--- src/rtl/pipe_stage_skid_reg.sv ---
// Valid/ready pipeline stage register with an optional skid entry. Control is forced to
// CTRL_RESET whenever no live instruction is held; the payload is only ever overwritten.
module pipe_stage_skid_reg #(
  parameter int unsigned          DATA_W     = 32,
  parameter int unsigned          CTRL_W     = 8,
  parameter logic [CTRL_W-1:0]    CTRL_RESET = '0,
  parameter int unsigned          SKID_EN    = 1
) (
  input  logic              CLK,
  input  logic              RESET,
  input  logic              FLUSH,
  input  logic              IN_VALID,
  output logic              IN_READY,
  input  logic [CTRL_W-1:0] IN_CTRL,
  input  logic [DATA_W-1:0] IN_DATA,
  output logic              OUT_VALID,
  input  logic              OUT_READY,
  output logic [CTRL_W-1:0] OUT_CTRL,
  output logic [DATA_W-1:0] OUT_DATA,
  output logic [1:0]        OCCUPANCY
);

  typedef enum logic [1:0] {StEmpty, StFull, StSkid} state_e;

  state_e              state_q;
  logic [CTRL_W-1:0]   main_ctrl_q, skid_ctrl_q;
  logic [DATA_W-1:0]   main_data_q, skid_data_q;
  logic                out_valid_q;
  logic                in_ready_q;
  logic [1:0]          occ_q;

  logic accept, drain;

  // With the skid entry, IN_READY is a flop so OUT_READY never reaches upstream combinationally.
  assign IN_READY  = (SKID_EN != 0) ? in_ready_q : (!out_valid_q || OUT_READY);
  assign accept    = IN_VALID && IN_READY;
  assign drain     = out_valid_q && OUT_READY;

  assign OUT_VALID = out_valid_q;
  assign OUT_CTRL  = main_ctrl_q;
  assign OUT_DATA  = main_data_q;
  assign OCCUPANCY = occ_q;

  always_ff @(posedge CLK) begin
    if (RESET) begin
      state_q     <= StEmpty;
      main_ctrl_q <= CTRL_RESET;
      main_data_q <= '0;
      skid_ctrl_q <= CTRL_RESET;
      skid_data_q <= '0;
      out_valid_q <= 1'b0;
      in_ready_q  <= 1'b1;
      occ_q       <= 2'd0;
    end else if (FLUSH) begin
      // Payload is left alone; only validity and control are killed.
      state_q     <= StEmpty;
      main_ctrl_q <= CTRL_RESET;
      skid_ctrl_q <= CTRL_RESET;
      out_valid_q <= 1'b0;
      in_ready_q  <= 1'b1;
      occ_q       <= 2'd0;
    end else begin
      unique case (state_q)
        StEmpty: begin
          if (accept) begin
            main_ctrl_q <= IN_CTRL;
            main_data_q <= IN_DATA;
            out_valid_q <= 1'b1;
            occ_q       <= 2'd1;
            state_q     <= StFull;
          end
        end
        StFull: begin
          if (drain && accept) begin
            main_ctrl_q <= IN_CTRL;
            main_data_q <= IN_DATA;
          end else if (drain) begin
            main_ctrl_q <= CTRL_RESET;
            out_valid_q <= 1'b0;
            occ_q       <= 2'd0;
            state_q     <= StEmpty;
          end else if (accept && (SKID_EN != 0)) begin
            skid_ctrl_q <= IN_CTRL;
            skid_data_q <= IN_DATA;
            in_ready_q  <= 1'b0;
            occ_q       <= 2'd2;
            state_q     <= StSkid;
          end
        end
        StSkid: begin
          if (drain) begin
            main_ctrl_q <= skid_ctrl_q;
            main_data_q <= skid_data_q;
            skid_ctrl_q <= CTRL_RESET;
            in_ready_q  <= 1'b1;
            occ_q       <= 2'd1;
            state_q     <= StFull;
          end
        end
        default: begin
          main_ctrl_q <= CTRL_RESET;
          out_valid_q <= 1'b0;
          in_ready_q  <= 1'b1;
          occ_q       <= 2'd0;
          state_q     <= StEmpty;
        end
      endcase
    end
  end

endmodule
--- config.mk ---
export PLATFORM = ihp-sg13g2
export DESIGN_NAME = pipe_stage_skid_reg
export DESIGN_NICKNAME = d
export VERILOG_FILES = /design/src/rtl/pipe_stage_skid_reg.sv
export SDC_FILE = /design/constraint.sdc
export NUM_CORES = 1
export LEC_CHECK = 0
export BUFFER_PORTS_ARGS = -buffer_cell sg13g2_buf_4
export CAP_MARGIN = 20
export CELL_PAD_IN_SITES_DETAIL_PLACEMENT = 2
export CELL_PAD_IN_SITES_GLOBAL_PLACEMENT = 2
export CORE_ASPECT_RATIO = 0.9
export CORE_MARGIN = 18
export CORE_UTILIZATION = 33
export CTS_CLUSTER_SIZE = 7
export DETAILED_ROUTE_END_ITERATION = 10
export HOLD_SLACK_MARGIN = 0.12
export PLACE_DENSITY = 0.81
export SYNTH_ARGS = -nofsm -noshare
export SYNTH_HDL_FRONTEND = slang
export SYNTH_SLANG_ARGS = --single-unit
--- constraint.sdc ---
create_clock -name CLK -period 1 [get_ports CLK]
set_input_delay 0.05 -clock CLK [delete_from_list [all_inputs] [get_ports CLK]]
set_output_delay 0.05 -clock CLK [all_outputs]
set_load 0.02 [all_outputs]
==> metrics.yaml, run 1 <==
outcome: "finished, violations left"
violations: "fanout limit, setup timing"
tightest_slew_ps: 217
antenna_left: 0
gr-total-overflow: 0
synthTopCellsByCount: "86 x nand2_1, 84 x dfrbpq_1, 48 x a221oi_1, 44 x inv_1, 39 x a21oi_1"
synth_comb_area_leader: "compound AO/OA/AOI/OAI gates"
maxSlewViolCount: 0
cts.clk_slew.worst_paths_ps: 30
nets: 783
fin_area_um2: 12100
grt_usage_pct: 9.02
place_area_um2: 10100
n_antenna_cell: 0
synth_cell_types: 26
yosysSeqAreaShare_pct: 53.5
syn_to_final_growth_pct: 57.4
drive_gt1_share_pct: 26.8
grt_pass1_vias: 4731
utilization_pct: 52.6
drv_fanout: 1
synth-simple-area-share_pct: 14.5
worst_ep_arrival_time_ps: 1390
dr_wl_metal3_um: 8510
antenna_found_initial: 0
dr.pass1.iters: 4
grt_pass1_wl_um: 36000
drt_wl_total_um: 23700
rsz0062_at_grt: "true"
setup_viol: 82
die_area_um2: 35600
cp_max_fo: 4
syn_inst: 446
synth_top_area_share_pct: 53.5
yosysTopAreaCell: "dfrbpq_1"
synth_compound_area_share_pct: 15.6
routedLengthmetal2_um: 14300
cp.required_ps: 1120
wl_metal4_um: 883
clk_latency_ps: 300
design.core.area_um2: 23000
die_w_um: 197
post-dp-hpwl_um: 15200
cts_tree: "built"
synth-xor-area-share_pct: 0
start_util_pct: 33.4
taps: 0
drc: 0
ys_warn_count: 1
leakage_nw: 770
postSynthAreaPerCell_um2: 17.3
ys.flop_type: "dfrbpq_1"
max_stage_delay_ps: 220
wl_per_cell_um: 31.6
timing.final.ws_setup_ps: -263
yosysMostFrequentCell: "nand2_1"
first_iter_violations: 255
skew_ps: 4.84
whs_ps: 196
place_congestion: 0.490
io_pins: 89
num_vias: 4257
muxShareOfSynthArea_pct: 7.54
max-clock-path-buffers: 2
rows: 38
stdcell_count: 751
dp_cells: 661
relSlewSlack_pct: 91.3
portBuffers: 88
period_share_pct: 126
p_per_area_nw_per_um2: 780
timing.fmax_mhz: 792
cts_sinks: 84
cp_slowest_cell: "a221oi_1"
cp-start-kind: "register"
hold_path.class: "input port to register"
ys_ff_latch: 84
drv_cap: 0
die_h_um: 181
syn-cell-area_um2: 7700
cp-end-kind: "register"
vias_per_cell: 5.67
critPathKind: "register to register"
numCtsBuffers: 17
h-tree-depth: 4
crit_chain: "nand3b_1 > a21o_1 > a21o_2 > buf_8 > buf_16 > a221oi_1"
min_period_ps: 1260
cts-root-buf: "buf_8"
grt_max_degree: 17
finalHoldViolations: 0
synthTopCellsByArea: "dfrbpq_1 53%, a221oi_1 9.1%, nand2_1 8.1%"
max-vdd-ir-drop_mv: 40.7
## worst max-delay path, delay by kind of cell (launching register included)
family | cells | cell delay, ps
AOI/OAI and AO/OA | 3 | 570
buffers and inverters | 2 | 170
DFF | 1 | 190
and+or+nand+nor | 1 | 150
## state kept, by name, summed over array words and instances (netlist names)
| name | flops |
|---|---|
| skid_ctrl_q | 8 |
| skid_data_q | 32 |
| OUT_VALID | 1 |
| OUT_CTRL | 8 |
| OUT_DATA | 32 |
| OCCUPANCY | 2 |
| IN_READY | 1 |
## path summary, 6_finish.rpt
| kind | from | to | slack (ps) | depth (start not counted) |
|---|---|---|---|---|
| worst max register to register | OCCUPANCY[1] | OUT_DATA[24] | -260 | 6 |
| worst min-delay path | IN_VALID | OUT_VALID | 200 | 6 |
| worst max-delay path | OCCUPANCY[1] | OUT_DATA[24] | -260 | 6 |
| worst min register to register | skid_data_q[6] | skid_data_q[6] | 290 | 2 |
## metrics by stage
step / total power [W] / TNS, ps / setup slack [ps]
final: 0.00944 / -12820 / -263
after global routing: 0.00975 / -16880 / -313
after CTS: 0.00937 / -6240 / -141
after detailed placement: 0.00560 / -6500 / -147
after global placement: 0.00557 / -2340 / -49.0
after floorplan: 0.00521 / -4530 / -84.5
## placed cells by master, fill, tap and decap left out, drive strengths merged
master,netlist,final
nand3b,2,2
inv,44,56
and2,1,1
nand3,11,11
or3,1,1
o21ai,11,11
nor2b,1,1
nand4,1,1
mux2,32,32
tiehi,1,84
buf,40,207
nor2,33,33
or4,1,1
dfrbpq,84,84
and3,1,1
a21o,4,4
nor4,1,1
nand2,86,86
nand2b,2,2
or2,1,1
a221oi,48,48
a21oi,39,39
nor3,1,1
dlygate4sd3,0,43
## metal layers
metal	track usage, %	part of all wire, %
Metal5	0	0
Metal2	25.7	60
Metal4	0.186	3.7
Metal3	11.8	36
## where the power goes
group	internal [W]	switching, W
combinational	0.000522	0.000492
sequential	0.00471	0.0000533
clock	0.00246	0.00120
## timing repair
action                     in CTS  in global routing
hold buffers                   43                  0
hold endpoints to repair       82                  0
gates resized for setup        29                 27
pin swaps                      24                 16
setup buffers                   9                  8
setup endpoints to repair      79                 82
## cells by family (layout without fill, tap and decap cells)
| logic type | Yosys count | in the layout |
|---|---|---|
| and+or+nand+nor | 143 | 143 |
| AOI/OAI and AO/OA | 102 | 102 |
| buffers and inverters | 84 | 306 |
| other | 1 | 84 |
| DFF | 84 | 84 |
| muxes | 32 | 32 |
## area by class of cell
class                           instances  area [µm²]
Clock buffer                           20         771
Clock inverter                         12        65.3
Fill cell                            1403       10900
Inverter                               44         240
Multi-Input combinational cell        277        3050
Sequential cell                        84        4120
Tie cell                               84         610
Timing Repair Buffer                  230        3250
(Power assumes the default switching activity.)
==> run 2, diff against run 1 <==
--- a/config.mk
+++ b/config.mk
@@ -9,3 +9,3 @@
 export CAP_MARGIN = 20
-export CELL_PAD_IN_SITES_DETAIL_PLACEMENT = 2
+export CELL_PAD_IN_SITES_DETAIL_PLACEMENT = 0
 export CELL_PAD_IN_SITES_GLOBAL_PLACEMENT = 2
@@ -17,3 +17,3 @@
 export HOLD_SLACK_MARGIN = 0.12
-export PLACE_DENSITY = 0.81
+export PLACE_DENSITY_LB_ADDON = 0.1
 export SYNTH_ARGS = -nofsm -noshare
==> constraint.sdc (replaced) <==
create_clock -name CLK -period 1 [get_ports CLK]
set_input_delay 0.1 -clock CLK [delete_from_list [all_inputs] [get_ports CLK]]
set_output_delay 0.1 -clock CLK [all_outputs]
set_load 0.02 [all_outputs]
==> metrics.yaml, run 2 (same netlist as run 1, synthesis figures left out) <==
grt_usage_pct: 6.65  # -2.4 points
n_antenna_cell: 0  # unchanged
multiInputGateArea_um2: 3280  # +7.7%
wl_metal4_um: 75  # -92%
timing.fmax_mhz: 906  # +14%
vias_per_cell: 5.07  # -11%
metal4_usage_pct: 0  # -0.19 points
relSlewSlack_pct: 90.5  # -0.86 points
finalHoldViolations: 0  # unchanged
cp-end-kind: "register"
post-dp-hpwl_um: 13000  # -15%
max-vdd-ir-drop_mv: 29.1  # -28%
place_congestion: 0.485  # -1.0%
start_util_pct: 33.4  # unchanged
min_period_ps: 1100  # -159 ps
nets: 774  # -1.1%
taps: 0  # unchanged
cts.clk_slew.worst_paths_ps: 30  # about the same
p_per_area_nw_per_um2: 754  # -3.2%
place_area_um2: 10100  # about the same
skew_ps: 3.10  # -1.74 ps
rows: 38  # unchanged
grt_busiest_layer: "Metal2"
final_cell_mix: "98 x buf_4, 84 x tiehi, 80 x dfrbpq_1"
wl_per_cell_um: 23.2  # -27%
final_common_cell: "buf_4"
leakage_nw: 766  # -0.52%
grt_use_metal3_pct: 10.9  # -0.89 points
violations: "fanout limit, setup timing"
grtUsagemetal2_pct: 16.2  # -9.5 points
die_h_um: 181  # unchanged
cp.required_ps: 1170  # +50 ps
cp_max_fo: 7  # +3
num_vias: 3763  # -12%
dr.pass1.iters: 4  # unchanged
setup_viol: 75  # -8.5%
die_area_um2: 35600  # unchanged
hold_path.class: "input port to register"
routedLengthmetal2_um: 9470  # -34%
clk_latency_ps: 300  # about the same
fin_area_um2: 12300  # +1.6%
cp-start-kind: "register"
cts_sinks: 84  # unchanged
antenna_found_initial: 0  # unchanged
drive_gt1_share_pct: 33.7  # +6.9 points
timing.critical_path.buf_inv: 3  # +1
max_stage_delay_ps: 230  # about the same
grt_max_degree: 17  # unchanged
cts-root-buf: "buf_8"
tightest_slew_ps: 239  # +21.6 ps
gr-total-overflow: 0  # unchanged
path_delay_family: "simple AND/OR/NAND/NOR gates"
cts_tree: "built"
period_share_pct: 110  # -16 points
r2r_slack_ps: -100  # +160 ps
grt_pass1_wl_um: 27200  # -25%
outcome: "finished, violations left"
grt_pass1_vias: 4252  # -10%
syn_to_final_growth_pct: 59.9
numCtsBuffers: 17  # unchanged
cp_slowest_cell: "or4_1"
maxSlewViolCount: 0  # unchanged
dr_wl_metal3_um: 7660  # -10%
io_pins: 89  # unchanged
n_fill_cell: 1302  # -7.2%
timing.final.ws_setup_ps: -103  # +159 ps
drc: 0  # unchanged
worst_ep_arrival_time_ps: 1270  # -120 ps
antenna_left: 0  # unchanged
die_w_um: 197  # unchanged
whs_ps: 134  # -62.0 ps
h-tree-depth: 4  # unchanged
rsz0062_at_grt: "true"
critPathKind: "register to register"
drv_cap: 0  # unchanged
portBuffers: 88  # unchanged
drv_fanout: 1  # unchanged
max-clock-path-buffers: 2  # unchanged
design.core.area_um2: 23000  # unchanged
first_iter_violations: 127  # -50%
power_w: 0.00928  # -1.7%
crit_chain: "nand3b_1 > buf_2 > or4_1 > buf_8 > buf_16 > nand2_1 > a21oi_2"
drt_wl_total_um: 17200  # -27%
ff_latch_area_um2: 4120  # unchanged
## run 2: tightest hold or removal path, delay by kind of cell
kind / cells / cell delay, ps
AO/OA/AOI/OAI: 1 / 60
buffers and inverters: 2 / 170
AND/OR/NAND/NOR: 1 / 70
## run 2: worst paths after layout
check / start / to / depth (start not counted)
setup reg to reg: OCCUPANCY[1] / skid_data_q[3] / 7
hold / removal: FLUSH / OUT_DATA[0] / 4
setup / recovery: OCCUPANCY[1] / skid_data_q[3] / 7
hold reg to reg: skid_data_q[0] / skid_data_q[0] / 2
## run 2: where the power goes
group | internal, W | total (W) | switching, W
sequential | 0.00471 | 0.00476 | 0.0000507
clock | 0.00246 | 0.00358 | 0.00112
combinational | 0.000503 | 0.000935 | 0.000432
total | 0.00768 | 0.00928 | 0.00160
## run 2: area by class of cell
| class | count | share of cell area, % |
|---|---|---|
| tie cells | 84 | 4.95 |
| flip-flops and latches | 84 | 33.5 |
| clock inverters | 12 | 0.531 |
| multi-input cells | 277 | 26.7 |
| inverters | 44 | 1.95 |
| repair buffers | 221 | 26.1 |
| clock buffers | 20 | 6.27 |
## run 2: timing repair
| action | CTS | global route |
|---|---|---|
| hold buffers | 42 | 0 |
| setup endpoints to repair | 74 | 81 |
| pin swaps | 4 | 34 |
| gates cloned | 0 | 0 |
| endpoints found under the hold margin | 66 | 0 |
| setup buffers | 6 | 3 |
| gates resized for setup | 22 | 82 |
## run 2: metrics by stage
| step | setup WS (ps) | TNS (ps) | util, % | std cells |
|---|---|---|---|---|
| 2_1_floorplan | -84.5 | -4530 | - | 529 |
| 3_3_place_gp | -50.9 | -1060 | 43.9 | 659 |
| 3_5_place_dp | -75.0 | -2590 | 43.9 | 659 |
| 4_1_cts | -78.5 | -3400 | 51.2 | 739 |
| 5_1_grt | -165 | -9380 | 53.4 | 742 |
| 6_report | -103 | -4050 | 53.4 | 742 |
## run 2: per-layer routing
layer	part of all wire (%)	vias to the layer above
Metal5	0	-
Metal4	0.44	0
Metal1	-	2109
Metal2	55	1636
Metal3	45	18
==> run 3, diff against run 2 <==
Settings changed: BUFFER_PORTS_ARGS -buffer_cell sg13g2_buf_4 to -buffer_cell sg13g2_buf_2, GPL_TIMING_DRIVEN set to 1.
==> metrics.yaml, run 3 (same netlist as run 1, synthesis figures left out) <==
die_area_um2: 35600  # unchanged
dr_wl_metal3_um: 7700  # +0.60%
h-tree-depth: 4  # unchanged
period_share_pct: 109  # -1.4 points
antenna_found_initial: 0  # unchanged
gr-total-overflow: 0  # unchanged
numCtsBuffers: 17  # unchanged
wl_metal4_um: 52  # -31%
power_frac_seq_pct: 51.4  # about the same
antenna_left: 0  # unchanged
r2r_slack_ps: -90  # about the same
start_util_pct: 33.4  # unchanged
grt_max_degree: 17  # unchanged
cts_tree: "built"
post-dp-hpwl_um: 12900  # -0.60%
taps: 0  # unchanged
stdcell_count: 749  # +0.94%
syn_to_final_growth_pct: 54.7
cts_sinks: 84  # unchanged
drc: 0  # unchanged
vias_per_cell: 5.12  # +1.0%
p_per_area_nw_per_um2: 778  # +3.1%
violations: "fanout limit, setup timing"
drt_wl_total_um: 17300  # +0.65%
rows: 38  # unchanged
intPower_w: 0.00762  # -0.78%
die_w_um: 197  # unchanged
num_vias: 3837  # +2.0%
cp_max_fo: 8  # +1
hold_path.class: "input port to register"
place_congestion: 0.485  # about the same
first_iter_violations: 168  # +32%
p_sw_share_pct: 17.7  # +0.45 points
dpl_worst_slack_ps: -58.8  # +16.2 ps
cts.clk_slew.worst_paths_ps: 30  # about the same
grt_pass1_wl_um: 26600  # -2.1%
dp_cells: 662  # +0.46%
portBuffers: 88  # unchanged
cp-start-kind: "register"
n_antenna_cell: 0  # unchanged
final_cell_mix: "101 x buf_2, 84 x tiehi, 80 x dfrbpq_1"
tns_ps: -4310  # -263 ps
finalHoldViolations: 0  # unchanged
drv_fanout: 1  # unchanged
whs_ps: 141  # +7.71 ps
critPathKind: "register to register"
die_h_um: 181  # unchanged
io_pins: 89  # unchanged
worst_ep_arrival_time_ps: 1240  # -30 ps
timing.fmax_mhz: 918  # +1.3%
drive_gt1_share_pct: 32.0  # -1.6 points
n_fill_cell: 1361  # +4.5%
rsz0062_at_grt: "true"
power_frac_clock_pct: 39.2  # +0.6 points
holdPathEnd: "IN_READY"
wl_per_cell_um: 23.1  # -0.30%
grt_pass1_vias: 4205  # -1.1%
relSlewSlack_pct: 89.1  # -1.3 points
crit_top_cell: "a21o_1"
hold_path.startpoint: "FLUSH"
outcome: "finished, violations left"
maxSlewViolCount: 0  # unchanged
max-clock-path-buffers: 2  # unchanged
skew_ps: 3.93  # +0.825 ps
comb_power_share_pct: 9.4  # -0.7 points
tightest_slew_ps: 272  # +33.2 ps
r2r_end: "OUT_DATA[13]"
min_period_ps: 1090  # -14.0 ps
dr.pass1.iters: 4  # unchanged
crit_chain: "nand3b_1 > a21o_1 > a21o_1 > buf_8 > buf_16 > a221oi_1"
utilization_pct: 51.7  # -1.7 points
cp-end-kind: "register"
grt_usage_pct: 6.58  # -0.065 points
cp.required_ps: 1150  # -20 ps
holdPathStages: 3  # -1
cp_slowest_cell: "dfrbpq_2"
final_common_cell: "buf_2"
p_sw_w: 0.00164  # +2.4%
clk_latency_ps: 300  # about the same
cts-root-buf: "buf_8"
leakage_nw: 774  # +1.0%
worst_r2r_path_depth: 6  # -1
design.core.area_um2: 23000  # unchanged
max-vdd-ir-drop_mv: 8.41  # -71%
max_stage_delay_ps: 190  # -40 ps
drv_cap: 0  # unchanged
rr_startpoint: "OCCUPANCY[1]"
setup_viol: 72  # -4.0%
nets: 781  # +0.90%
timing.final.ws_setup_ps: -89.3  # +14.0 ps
routedLengthmetal2_um: 9560  # +0.93%
-- run 3: changes by cell type in the layout (fill, tap and decap cells not counted), sizes merged --
cell,previous run,this run
buf,199,205
dlygate4sd3,42,43
-- run 3: final cells by class --
cell class,instances,area [µm²],share of cell area (%)
flip-flops and latches,84,4120,34.6
multi-input cells,277,3230,27.1
repair buffers,228,2870,24.1
clock buffers,20,771,6.47
tie cells,84,610,5.12
inverters,44,240,2.01
clock inverters,12,65.3,0.548
-- run 3: what timing repair did --
item | CTS | global route
endpoints found under the setup margin | 77 | 82
hold endpoints to repair | 67 | 2
hold buffers | 41 | 2
setup buffers | 2 | 10
gates cloned | 0 | 0
resized for setup | 8 | 93
pin swaps | 1 | 35
-- run 3: worst max-delay path by stage --
stage	start	to	slack [ps]
6_report	OCCUPANCY[1]	OUT_DATA[13]	-90
5_1_grt	OCCUPANCY[1]	OUT_DATA[26]	-160
4_1_cts	OCCUPANCY[1]	skid_data_q[26]	-70
3_5_place_dp	OCCUPANCY[1]	OUT_DATA[13]	-60
3_3_place_gp	OCCUPANCY[1]	OUT_DATA[26]	-50
2_1_floorplan	OCCUPANCY[1]	OUT_DATA[10]	-80
-- run 3: power groups by stage --
stage               logic [W]  clock network (W)  registers (W)
global route         0.000956            0.00386        0.00477
CTS                  0.000802            0.00371        0.00476
detailed placement   0.000692                  0        0.00480
finish               0.000870            0.00363        0.00476
floorplan            0.000356                  0        0.00485
global placement     0.000692                  0        0.00480
-- run 3: stage by stage --
step / power (W) / cell area [µm²]
3_5_place_dp: 0.00549 / 9650
6_report: 0.00926 / 11900
5_1_grt: 0.00958 / 11900
3_3_place_gp: 0.00549 / 9650
2_1_floorplan: 0.00521 / 8500
4_1_cts: 0.00927 / 11200
-- run 3: critical path: cells and delay by family (launching register included) --
family          cells  cell delay (ps)
compound gates      3              450
flops               1              190
buf+inv             2              180
simple gates        1              120
-- run 3: metal layers --
layer | up-vias | share of wire (%) | global-route usage, %
Metal5 | - | 0 | 0
Metal4 | 0 | 0.30 | 0
Metal3 | 18 | 44 | 11.1
Metal2 | 1701 | 55 | 15.7
Metal1 | 2118 | - | -
